--- config.mk ---
export PLATFORM = ihp-sg13g2
export DESIGN_NAME = hdr_bit_frm_counter
export DESIGN_NICKNAME = d
export VERILOG_FILES = /design/src/rtl/hdr_bit_frm_counter.sv
export SDC_FILE = /design/constraint.sdc
export NUM_CORES = 1
export LEC_CHECK = 0
export BUFFER_PORTS_ARGS = -buffer_cell sg13g2_buf_2
export CAP_MARGIN = 10
export CORE_UTILIZATION = 43
export DETAILED_ROUTE_END_ITERATION = 16
export HOLD_SLACK_MARGIN = 0.06
export PLACE_DENSITY = 0.73
export SYNTH_ARGS = -nofsm -noshare
export SYNTH_HDL_FRONTEND = slang
export SYNTH_SLANG_ARGS = --single-unit
--- constraint.sdc ---
create_clock -name i_sys_clk -period 1.25 [get_ports i_sys_clk]
set_input_delay 0 -clock i_sys_clk [delete_from_list [all_inputs] [get_ports i_sys_clk]]
set_output_delay 0 -clock i_sys_clk [all_outputs]
set_load 0.02 [all_outputs]
--- src/rtl/hdr_bit_frm_counter.sv ---
// Shared HDR-DDR bit/frame counter: tracks bit position inside each
// DDR word on both SCL edges and counts down the words of a transfer.
module hdr_bit_frm_counter #(
  parameter int WORD_BITS = 20,
  parameter int FRM_W     = 16
) (
  input  logic             i_sys_clk,
  input  logic             i_sys_rst,
  input  logic             i_bit_cnt_en,
  input  logic             i_frm_cnt_en,
  input  logic             i_scl_pos_edge,
  input  logic             i_scl_neg_edge,
  input  logic [FRM_W-1:0] i_frm_len,
  output logic [4:0]       o_bit_cnt,
  output logic             o_word_done,
  output logic [FRM_W-1:0] o_frm_cnt,
  output logic             o_last_frm,
  output logic             o_frm_done,
  output logic             o_busy
);

  typedef enum logic [1:0] {
    IDLE,
    RUN,
    HOLD
  } state_t;

  localparam logic [4:0] LP_TOP = 5'(WORD_BITS - 1);
  localparam logic [FRM_W-1:0] LP_ONE = FRM_W'(1);

  state_t           r_state;
  logic             r_bit_en_d;
  logic             r_frm_en_d;
  logic [4:0]       r_bit_cnt;
  logic [FRM_W-1:0] r_frm_cnt;
  logic             r_word_done;
  logic             r_frm_done;
  logic             r_busy;

  logic w_edge;
  logic w_bit_rise;
  logic w_frm_rise;
  logic w_word_end;

  assign w_edge     = i_scl_pos_edge | i_scl_neg_edge;
  assign w_bit_rise = i_bit_cnt_en & ~r_bit_en_d;
  assign w_frm_rise = i_frm_cnt_en & ~r_frm_en_d;
  assign w_word_end = w_edge && (r_bit_cnt == 5'd0);

  // Enable history resets high so an enable held through reset
  // must drop and rise again before counting resumes.
  always_ff @(posedge i_sys_clk or posedge i_sys_rst) begin
    if (i_sys_rst) begin
      r_state     <= IDLE;
      r_bit_en_d  <= 1'b1;
      r_frm_en_d  <= 1'b0;
      r_bit_cnt   <= LP_TOP;
      r_frm_cnt   <= '0;
      r_word_done <= 1'b0;
      r_frm_done  <= 1'b0;
      r_busy      <= 1'b0;
    end else begin
      r_bit_en_d  <= i_bit_cnt_en;
      r_frm_en_d  <= i_frm_cnt_en;
      r_word_done <= 1'b0;
      r_frm_done  <= 1'b0;
      case (r_state)
        IDLE: begin
          if (w_bit_rise) begin
            r_state   <= RUN;
            r_busy    <= 1'b1;
            r_bit_cnt <= LP_TOP;
            if (i_frm_cnt_en) r_frm_cnt <= i_frm_len;
          end
        end
        RUN: begin
          if (!i_bit_cnt_en) begin
            r_state   <= IDLE;
            r_busy    <= 1'b0;
            r_bit_cnt <= LP_TOP;
          end else begin
            if (w_edge) begin
              if (r_bit_cnt != 5'd0) begin
                r_bit_cnt <= r_bit_cnt - 5'd1;
              end else begin
                r_bit_cnt   <= LP_TOP;
                r_word_done <= 1'b1;
              end
            end
            // A CCC -> DDR handover reloads the word count mid-window.
            if (w_frm_rise) begin
              r_frm_cnt <= i_frm_len;
            end else if (w_word_end && i_frm_cnt_en) begin
              if (r_frm_cnt > LP_ONE) begin
                r_frm_cnt <= r_frm_cnt - LP_ONE;
              end else begin
                r_frm_cnt  <= '0;
                r_frm_done <= 1'b1;
                r_state    <= HOLD;
              end
            end
          end
        end
        HOLD: begin
          r_bit_cnt <= LP_TOP;
          r_frm_cnt <= '0;
          if (!i_bit_cnt_en) begin
            r_state <= IDLE;
            r_busy  <= 1'b0;
          end
        end
        default: begin
          r_state <= IDLE;
          r_busy  <= 1'b0;
        end
      endcase
    end
  end

  assign o_bit_cnt   = r_bit_cnt;
  assign o_word_done = r_word_done;
  assign o_frm_cnt   = r_frm_cnt;
  assign o_frm_done  = r_frm_done;
  assign o_busy      = r_busy;
  assign o_last_frm  = (r_state != IDLE) && (r_frm_cnt == LP_ONE);

endmodule

==> run summary, run 1 <==
post-route ant nets: 0
post-synth top area share: 43.50%
core area: 7065 um^2
Min Clock Period, post-route: 1223 ps
Syn-to-layout area delta: 34.35%
max-fanout violation count: 0
routed wire length: 7715 um
Die Wd: 120.6 um
busiest grt layer: Metal2
Yosys cell types: 31
Final Hold Fails: 0
dominant synthesized flop cell: dfrbpq_1
Num CTS Buffers: 5
Post-Route Setup TNS: 0 ps
Critical-path top delay cell: and4_2
Ports: 47
critical setup path kind: flop to flop
cells after synthesis: 214
Placed Area: 3787 um^2
I/O Buffers: 46
total number of vias: 1969
vias per cell: 6.172
CP Cell Sequence: nor4_2, and4_2, buf_2, and4_2, a21oi_2, o21ai_1
Worst Max-Slew Pin Slew: 270.1 ps
Bufs on Longest Clock Path: 2
Row Count: 22
vias in the first global route: 1968
Metal3 usage: 12.04%
full die area: 14550 um^2
first-pass GRT wire length: 11880 um
Layout fillers: 407
GRT Metal4 Usage: 0%
starting density of the core: 44.63%
worst path arrival time: 1300 ps
grt Metal2 use: 17.40%
RSZ-0062 raised after global routing: true
DRC: 0
ranking of synthesized cells by area: dfrbpq_1, o21ai_1, a21oi_1, nor2_1, a221oi_1
gpl congestion: 0.4867
largest stage delay on the critical path: 290 ps
Slew HR: 89.23%
number of detailed-route iterations in the first pass: 4
syn_nets: 236
largest net degree at the start of global routing: 9
GRT Overall Usage: 7.215%
routed len/inst: 24.18 um
TritonCTS clock tree: built
most frequent cell after synthesis: o21ai_1
Max VDD drop: 3.602 mV
final worst-path cycle share: 97.86%
Detailed Place HPWL: 5795 um
clock skew: 7.058 ps
area leader, netlist: dfrbpq_1
dpl cells: 288
final slew viol count: 0
drt first-iter violations: 94
Setup crit end kind: flop
Setup crit start kind: flop
PD cells: 594.9 nW/um^2
grt total ovfl: 0
Cell Area, Synth: 3153 um^2
Max Cap Viol: 0
critical path fanouts, max: 7
post-route insts no fill: 319
syn_area_per_cell: 14.74 um^2
Hold Crit Class: input port to flop
CTS root buf: buf_4
CP dominant cell by count: and4_2
Worst-Skew Late Latency: 200 ps
# nets final: 343
Synth warnings: 1
synth cell count leaders: o21ai_1, dfrbpq_1, a21oi_1
Synth Register Bits: 28
htree depth: 2
Seq/Total Area, Yosys: 43.50%
post-place setup slack: 2.201 ps
fraction of layout cells with a size suffix above 1: 24.45%
Critical Path RT: 1320 ps
antenna cells: 0
# setup viols final: 0
f_max: 817.5 MHz
leakage power: 196.0 nW
clock-pin transition on the worst setup and hold timing paths: 50 ps
# clock sinks: 28
final worst slack: 26.70 ps
Die Y-Extent: 120.6 um
outcome: finished, final reports clean
fin area: 4237 um^2
tap cell count: 0
initial antenna violation count: 0
[worst max-delay path, delay by kind of cell (launching register included)]
family / cells / cell delay (ps)
AOI/OAI and AO/OA: 2 / 110
buffers and inverters: 1 / 110
DFF: 1 / 200
and+or+nand+nor: 3 / 680
[placed cells by master (no fill, tap or decap), drive strengths merged, types with 8 or more instances in the layout]
cell	netlist	layout
nor2	18	18
a21oi	20	20
nand2	17	17
o21ai	31	31
a221oi	8	8
buf	9	98
dlygate4sd3	0	16
dfrbpq	28	28
inv	12	12
a22oi	10	10
nand3	9	9
[cell families after synthesis]
group	count (synthesis)	share of synthesized area [%]
and+or+nand+nor	95	29.64
AOI/OAI and AO/OA	70	22.37
DFF	28	43.50
buffers and inverters	21	4.488
[cell type report]
cell class / count / area (um^2) / area share [%]
Multi-Input combinational cell: 165 / 1667 / 39.36
Timing Repair Buffer: 109 / 1051 / 24.80
Clock buffer: 5 / 72.58 / 1.713
Sequential cell: 28 / 1381 / 32.59
Inverter: 12 / 65.32 / 1.542
[final timing paths]
kind                            slack [ps]         start             to  depth (start not counted)
worst max register to register          30  o_frm_cnt[3]  o_frm_cnt[14]                          6
worst min register to register         310        o_busy         o_busy                          2
max in group asynchronous              780     i_sys_rst     o_frm_done                          3
worst max-delay path                    30  o_frm_cnt[3]  o_frm_cnt[14]                          6
min in group asynchronous              150     i_sys_rst   o_frm_cnt[3]                          2
worst min-delay path                    90  i_frm_len[8]   o_frm_cnt[8]                          3
[through the flow]
step	utilization, %	hold slack [ps]	total power [mW]
5_1_grt	59.96	95.83	2.645
3_3_place_gp	53.60	114.1	2.121
6_report	59.96	88.43	2.521
3_5_place_dp	53.60	116.3	2.129
4_1_cts	58.35	75.05	2.490
2_1_floorplan	-	32.23	1.840
[per-layer routing]
| layer | wire (um) | share of wire, % |
|---|---|---|
| Metal2 | 4005 | 52 |
| Metal3 | 3459 | 45 |
| Metal4 | 250 | 3.2 |
| Metal5 | 0 | 0 |
[sequential cells by signal (all words and copies together) (netlist names)]
signal and flops:
r_frm_en_d 1, o_frm_cnt 16, o_busy 1, o_frm_done 1
o_word_done 1, r_bit_en_d 1, o_bit_cnt 5, r_state 2
[where the power goes]
part	internal (mW)	switching, mW	total, mW
registers	1.39	0.0938	1.48
clock network	0.148	0.191	0.339
logic	0.288	0.411	0.699
total	1.82	0.696	2.52
[repair_timing]
| item | 4_1_cts | 5_1_grt |
|---|---|---|
| setup buffers | 0 | 10 |
| pin swaps | 0 | 12 |
| endpoints found under the hold margin | 17 | 0 |
| endpoints found under the setup margin | 2 | 16 |
| hold buffers | 16 | 0 |
| resized for setup | 1 | 13 |
(Power assumes the default switching activity.)
==> run 2, diff against run 1 <==
==> constraint.sdc (replaced) <==
create_clock -name i_sys_clk -period 1.25 [get_ports i_sys_clk]
set_input_delay 0.0625 -clock i_sys_clk [delete_from_list [all_inputs] [get_ports i_sys_clk]]
set_output_delay 0.0625 -clock i_sys_clk [all_outputs]
set_load 0.02 [all_outputs]
==> run 2 against run 1 <==
Compared with the run above:
- count of clock-buffer cells in the layout did not move
- non-clock buffer count down 7
- total power is 0.71% lower
- critical path type unchanged
- largest power group unchanged
==> run summary, run 2 (synthesis gave the netlist of run 1 again) <==
outcome: finished, final reports clean
number of detailed-route iterations in the first pass: 4
clock-pin transition on the worst setup and hold timing paths: 50 ps
fraction of layout cells with a size suffix above 1: 27.88%
WHS Path Cells: 3
Largest register FFs: 16
worst path arrival time: 1320 ps
Placed Area: 3770 um^2
largest net degree at the start of global routing: 9
max-fanout violation count: 0
Post-Route Setup TNS: 0 ps
Critical-path top delay cell: or4_1
clock skew: 8.913 ps
CP Cell Sequence: or4_1, nor4_2, buf_2, nor4_2, buf_2, o21ai_1, a22oi_1
largest stage delay on the critical path: 250 ps
starting density of the core: 44.63%
vias per cell: 6.064
worst path bufs/invs: 2
Max Cap Viol: 0
full die area: 14550 um^2
Setup crit start kind: flop
antenna cells: 0
critical path fanouts, max: 4
TritonCTS clock tree: built
core area: 7065 um^2
Row Count: 22
gpl congestion: 0.4746
Worst Max-Slew Pin Slew: 260.5 ps
routed len/inst: 24.17 um
fin area: 4075 um^2
busiest grt layer: Metal2
worst reg2reg path depth: 7
GRT Metal4 Usage: 0%
Slew HR: 89.61%
Final Hold Fails: 0
CP delay by family, top: simple AND/OR/NAND/NOR gates
Sequential Area: 1386 um^2
routed wire length: 7540 um
Max VDD drop: 3.864 mV
vias in the first global route: 1884
post-place setup slack: 1.520 ps
Die Wd: 120.6 um
I/O Buffers: 46
grt Metal2 use: 17.66%
total number of vias: 1892
# clock sinks: 28
htree depth: 2
final slew viol count: 0
post-route ant nets: 0
final worst-path cycle share: 99.47%
Bufs on Longest Clock Path: 2
Die Y-Extent: 120.6 um
Num CTS Buffers: 5
worst r2r dst: o_frm_cnt[8]
Setup crit end kind: flop
Worst-Skew Late Latency: 200 ps
Multi-input gate area: 1664 um^2
RSZ-0062 raised after global routing: true
RR Startpoint: o_frm_cnt[13]
leakage power: 202.6 nW
first-pass GRT wire length: 11510 um
initial antenna violation count: 0
f_max: 804.3 MHz
tap cell count: 0
PD cells: 614.1 nW/um^2
commonest non-fill, non-tap cell in the layout: buf_2
Min Clock Period, post-route: 1243 ps
Ports: 47
Syn-to-layout area delta: 29.23%
CTS root buf: buf_4
Hold Crit Class: input port to flop
Layout fillers: 427
# setup viols final: 0
Metal3 usage: 11.16%
# nets final: 336
GRT Overall Usage: 7.022%
Worst R2R Setup Slack: 7 ps
drt first-iter violations: 128
worst hold path startpoint: i_frm_len[3]
Detailed Place HPWL: 5859 um
most frequent cells in the layout: buf_2, buf_1, o21ai_1, dfrbpq_1
grt total ovfl: 0
Critical Path RT: 1320 ps
critical setup path kind: flop to flop
DRC: 0
terminating pin of the worst hold path: o_frm_cnt[3]
final worst slack: 6.667 ps
## run 2: cell count changes in the layout (fill, tap and decap cells not counted)
cell and change:
dlygate4sd3_1 -12, buf_2 +10, buf_4 -3, dfrbpq_1 -3
dfrbpq_2 +3, buf_1 -2, nand2_1 +1, nand2_2 -1
## run 2: metrics by stage
stage	utilization (%)	std cells	power (mW)	hold WS, ps
2_1_floorplan	-	214	1.840	94.73
3_3_place_gp	53.36	288	2.111	180.2
3_5_place_dp	53.36	288	2.118	181.2
4_1_cts	55.11	296	2.456	61.04
5_1_grt	57.68	312	2.620	62.00
6_report	57.68	312	2.503	64.56
## run 2: how the worst max path moves through the flow
stage          slack, ps  cells past startpoint          start             to
2_1_floorplan         20                      5  o_frm_cnt[13]   o_frm_cnt[0]
3_3_place_gp          10                      5   o_frm_cnt[5]  o_frm_cnt[12]
3_5_place_dp           2                      5   o_frm_cnt[5]  o_frm_cnt[12]
4_1_cts                9                      4   o_frm_cnt[5]     o_last_frm
5_1_grt              -60                      7   o_frm_cnt[3]  o_frm_cnt[15]
6_report               7                      7  o_frm_cnt[13]   o_frm_cnt[8]
## run 2: final cells by class
class,instances,area share [%]
flip-flops and latches,28,34.02
repair buffers,102,21.77
clock buffers,5,1.781
multi-input cells,165,40.83
inverters,12,1.603
## run 2: power by group
part / internal, mW / switching, mW
clock: 0.148 / 0.192
sequential: 1.40 / 0.101
combinational: 0.269 / 0.397
total: 1.81 / 0.689
## run 2: repair_timing
| action | in CTS | in global routing |
|---|---|---|
| setup endpoints to repair | 2 | 18 |
| pin swaps | 1 | 14 |
| setup buffers | 0 | 15 |
| endpoints found under the hold margin | 3 | 1 |
| hold buffers | 3 | 1 |
| gates resized for setup | 1 | 21 |
| cloned | 0 | 0 |
## run 2: worst reg2reg max path, stage delays in order, from the launching register on
cell      delay (ps)
dfrbpq_1         200
or4_1            250
nor4_2           210
buf_2            140
nor4_2            40
buf_2            100
o21ai_1          100
a22oi_1           80
## run 2: per-layer routing
| layer | share of wire, % | vias up | wire length, um |
|---|---|---|---|
| Metal5 | 0 | - | 0 |
| Metal4 | 2.9 | 0 | 221 |
| Metal3 | 44 | 33 | 3338 |
| Metal2 | 53 | 857 | 3979 |
| Metal1 | - | 1002 | - |
==> run 3, diff against run 2 <==
--- a/constraint.sdc
+++ b/constraint.sdc
@@ -3,2 +3,2 @@
 set_output_delay 0.0625 -clock i_sys_clk [all_outputs]
-set_load 0.02 [all_outputs]
+set_load 0.01 [all_outputs]
==> run 3 against run 2 <==
Compared with the run above:
- final area fell by 2.1%
- via count increased by 1.1%
- count of clock-buffer cells in the layout unchanged
- first-iteration DRC count decreased by 17%
- fmax up 2.3%
- register-to-register slack better by 30 ps
- critical path type unchanged
- core utilization is 1.2 points lower
- largest power group unchanged
- sequential power is essentially flat
- non-clock buffer count shrank 10
- sequential cell count is the same
- die area is the same
- sequential share of layout area increased by 0.56 points
==> run summary, run 3 (synthesis gave the netlist of run 1 again) <==
critical path fanouts, max: 8
# clock sinks: 28
grt total ovfl: 0
Hold Crit Class: input port to flop
Num CTS Buffers: 5
initial antenna violation count: 0
Worst-Skew Late Latency: 200 ps
worst reg2reg path depth: 6
number of detailed-route iterations in the first pass: 4
PD cells: 608.3 nW/um^2
Multi-input gate area: 1667 um^2
GRT Overall Usage: 6.786%
RSZ-0062 raised after global routing: true
Setup crit start kind: flop
Largest register FFs: 16
routed len/inst: 23.53 um
Syn-to-layout area delta: 26.47%
starting density of the core: 44.63%
Slew HR: 88.35%
final worst-path cycle share: 97.27%
core area: 7065 um^2
TritonCTS clock tree: built
max-fanout violation count: 0
DRC: 0
# setup viols final: 0
Min Clock Period, post-route: 1216 ps
Setup crit end kind: flop
vias in the first global route: 1903
full die area: 14550 um^2
total number of vias: 1913
Layout fillers: 421
vias per cell: 6.334
Critical Path End: o_frm_cnt[13]
clock skew: 7.883 ps
first-pass GRT wire length: 11110 um
Max Cap Viol: 0
Post-Route Setup TNS: 0 ps
f_max: 822.5 MHz
Critical Path RT: 1320 ps
tap cell count: 0
Ports: 47
Worst Max-Slew Pin Slew: 292.1 ps
Sequential Area: 1379 um^2
I/O Buffers: 46
largest net degree at the start of global routing: 9
Placed Area: 3790 um^2
critical setup path kind: flop to flop
outcome: finished, final reports clean
fin area: 3988 um^2
final slew viol count: 0
leakage power: 207.9 nW
fraction of layout cells with a size suffix above 1: 25.83%
# nets final: 326
commonest non-fill, non-tap cell in the layout: buf_2
post-route insts no fill: 302
most frequent cells in the layout: buf_2, buf_1, o21ai_1, dfrbpq_1, a21oi_1
Die Y-Extent: 120.6 um
gpl congestion: 0.4738
dpl cells: 289
Max VDD drop: 5.337 mV
antenna cells: 0
worst r2r dst: o_frm_cnt[13]
drt first-iter violations: 106
clock-pin transition on the worst setup and hold timing paths: 50 ps
Bufs on Longest Clock Path: 2
CTS root buf: buf_4
post-route ant nets: 0
Final Hold Fails: 0
WHS Path Cells: 3
worst path arrival time: 1280 ps
Worst R2R Setup Slack: 30 ps
Row Count: 22
routed wire length: 7105 um
fin util: 56.45%
RR Startpoint: o_frm_cnt[5]
Critical path origin: o_frm_cnt[5]
Detailed Place HPWL: 5703 um
Die Wd: 120.6 um
hold slack final: 64.64 ps
htree depth: 2
run 3: cell types whose count changed in the layout (fill, tap and decap cells not counted), sizes merged:
cell / change
buf: -9
dlygate4sd3: -1
run 3: worst min-delay path by stage:
stage | from | end
after detailed placement | i_frm_cnt_en | r_frm_en_d
after global routing | i_frm_len[9] | o_frm_cnt[9]
after floorplan | i_frm_cnt_en | r_frm_en_d
after CTS | i_frm_len[7] | o_frm_cnt[7]
final | i_frm_len[9] | o_frm_cnt[9]
after global placement | i_frm_cnt_en | r_frm_en_d
run 3: metrics by stage:
step | setup slack, ps | power (mW)
6_report | 34.15 | 2.426
5_1_grt | -31.50 | 2.540
4_1_cts | 6.127 | 2.411
3_5_place_dp | 21.61 | 2.071
3_3_place_gp | 0.7802 | 2.062
2_1_floorplan | 25.22 | 1.790
run 3: what timing repair did:
action                                 in CTS  in global routing
cloned                                      0                  0
endpoints found under the hold margin       3                  0
pin swaps                                   1                 12
hold buffers                                3                  0
setup buffers                               0                  5
setup endpoints to repair                   3                 17
resized for setup                           1                 12
run 3: final cells by class:
class	instances	area share (%)
multi-input cells	165	41.81
inverters	12	1.638
flip-flops and latches	28	34.58
clock buffers	5	1.820
repair buffers	92	20.15
run 3: power by group:
| part | total [mW] | switching [mW] | internal [mW] |
|---|---|---|---|
| registers | 1.48 | 0.0892 | 1.39 |
| clock network | 0.338 | 0.190 | 0.148 |
| logic | 0.609 | 0.353 | 0.256 |
run 3: critical path, cell delays in order (launching register included):
cell	delay, ps
dfrbpq_2	200
nor4_2	210
and4_2	290
buf_1	100
o21ai_1	50
a221oi_1	140
a221oi_1	100
run 3: routing by layer:
| metal | wire length [um] | vias up | share of wire, % | global-route usage [%] |
|---|---|---|---|---|
| Metal5 | 0 | - | 0 | 0 |
| Metal4 | 177 | 0 | 2.5 | 0 |
| Metal1 | - | 984 | - | - |
| Metal2 | 3659 | 878 | 51 | 16.61 |
| Metal3 | 3267 | 51 | 46 | 11.14 |
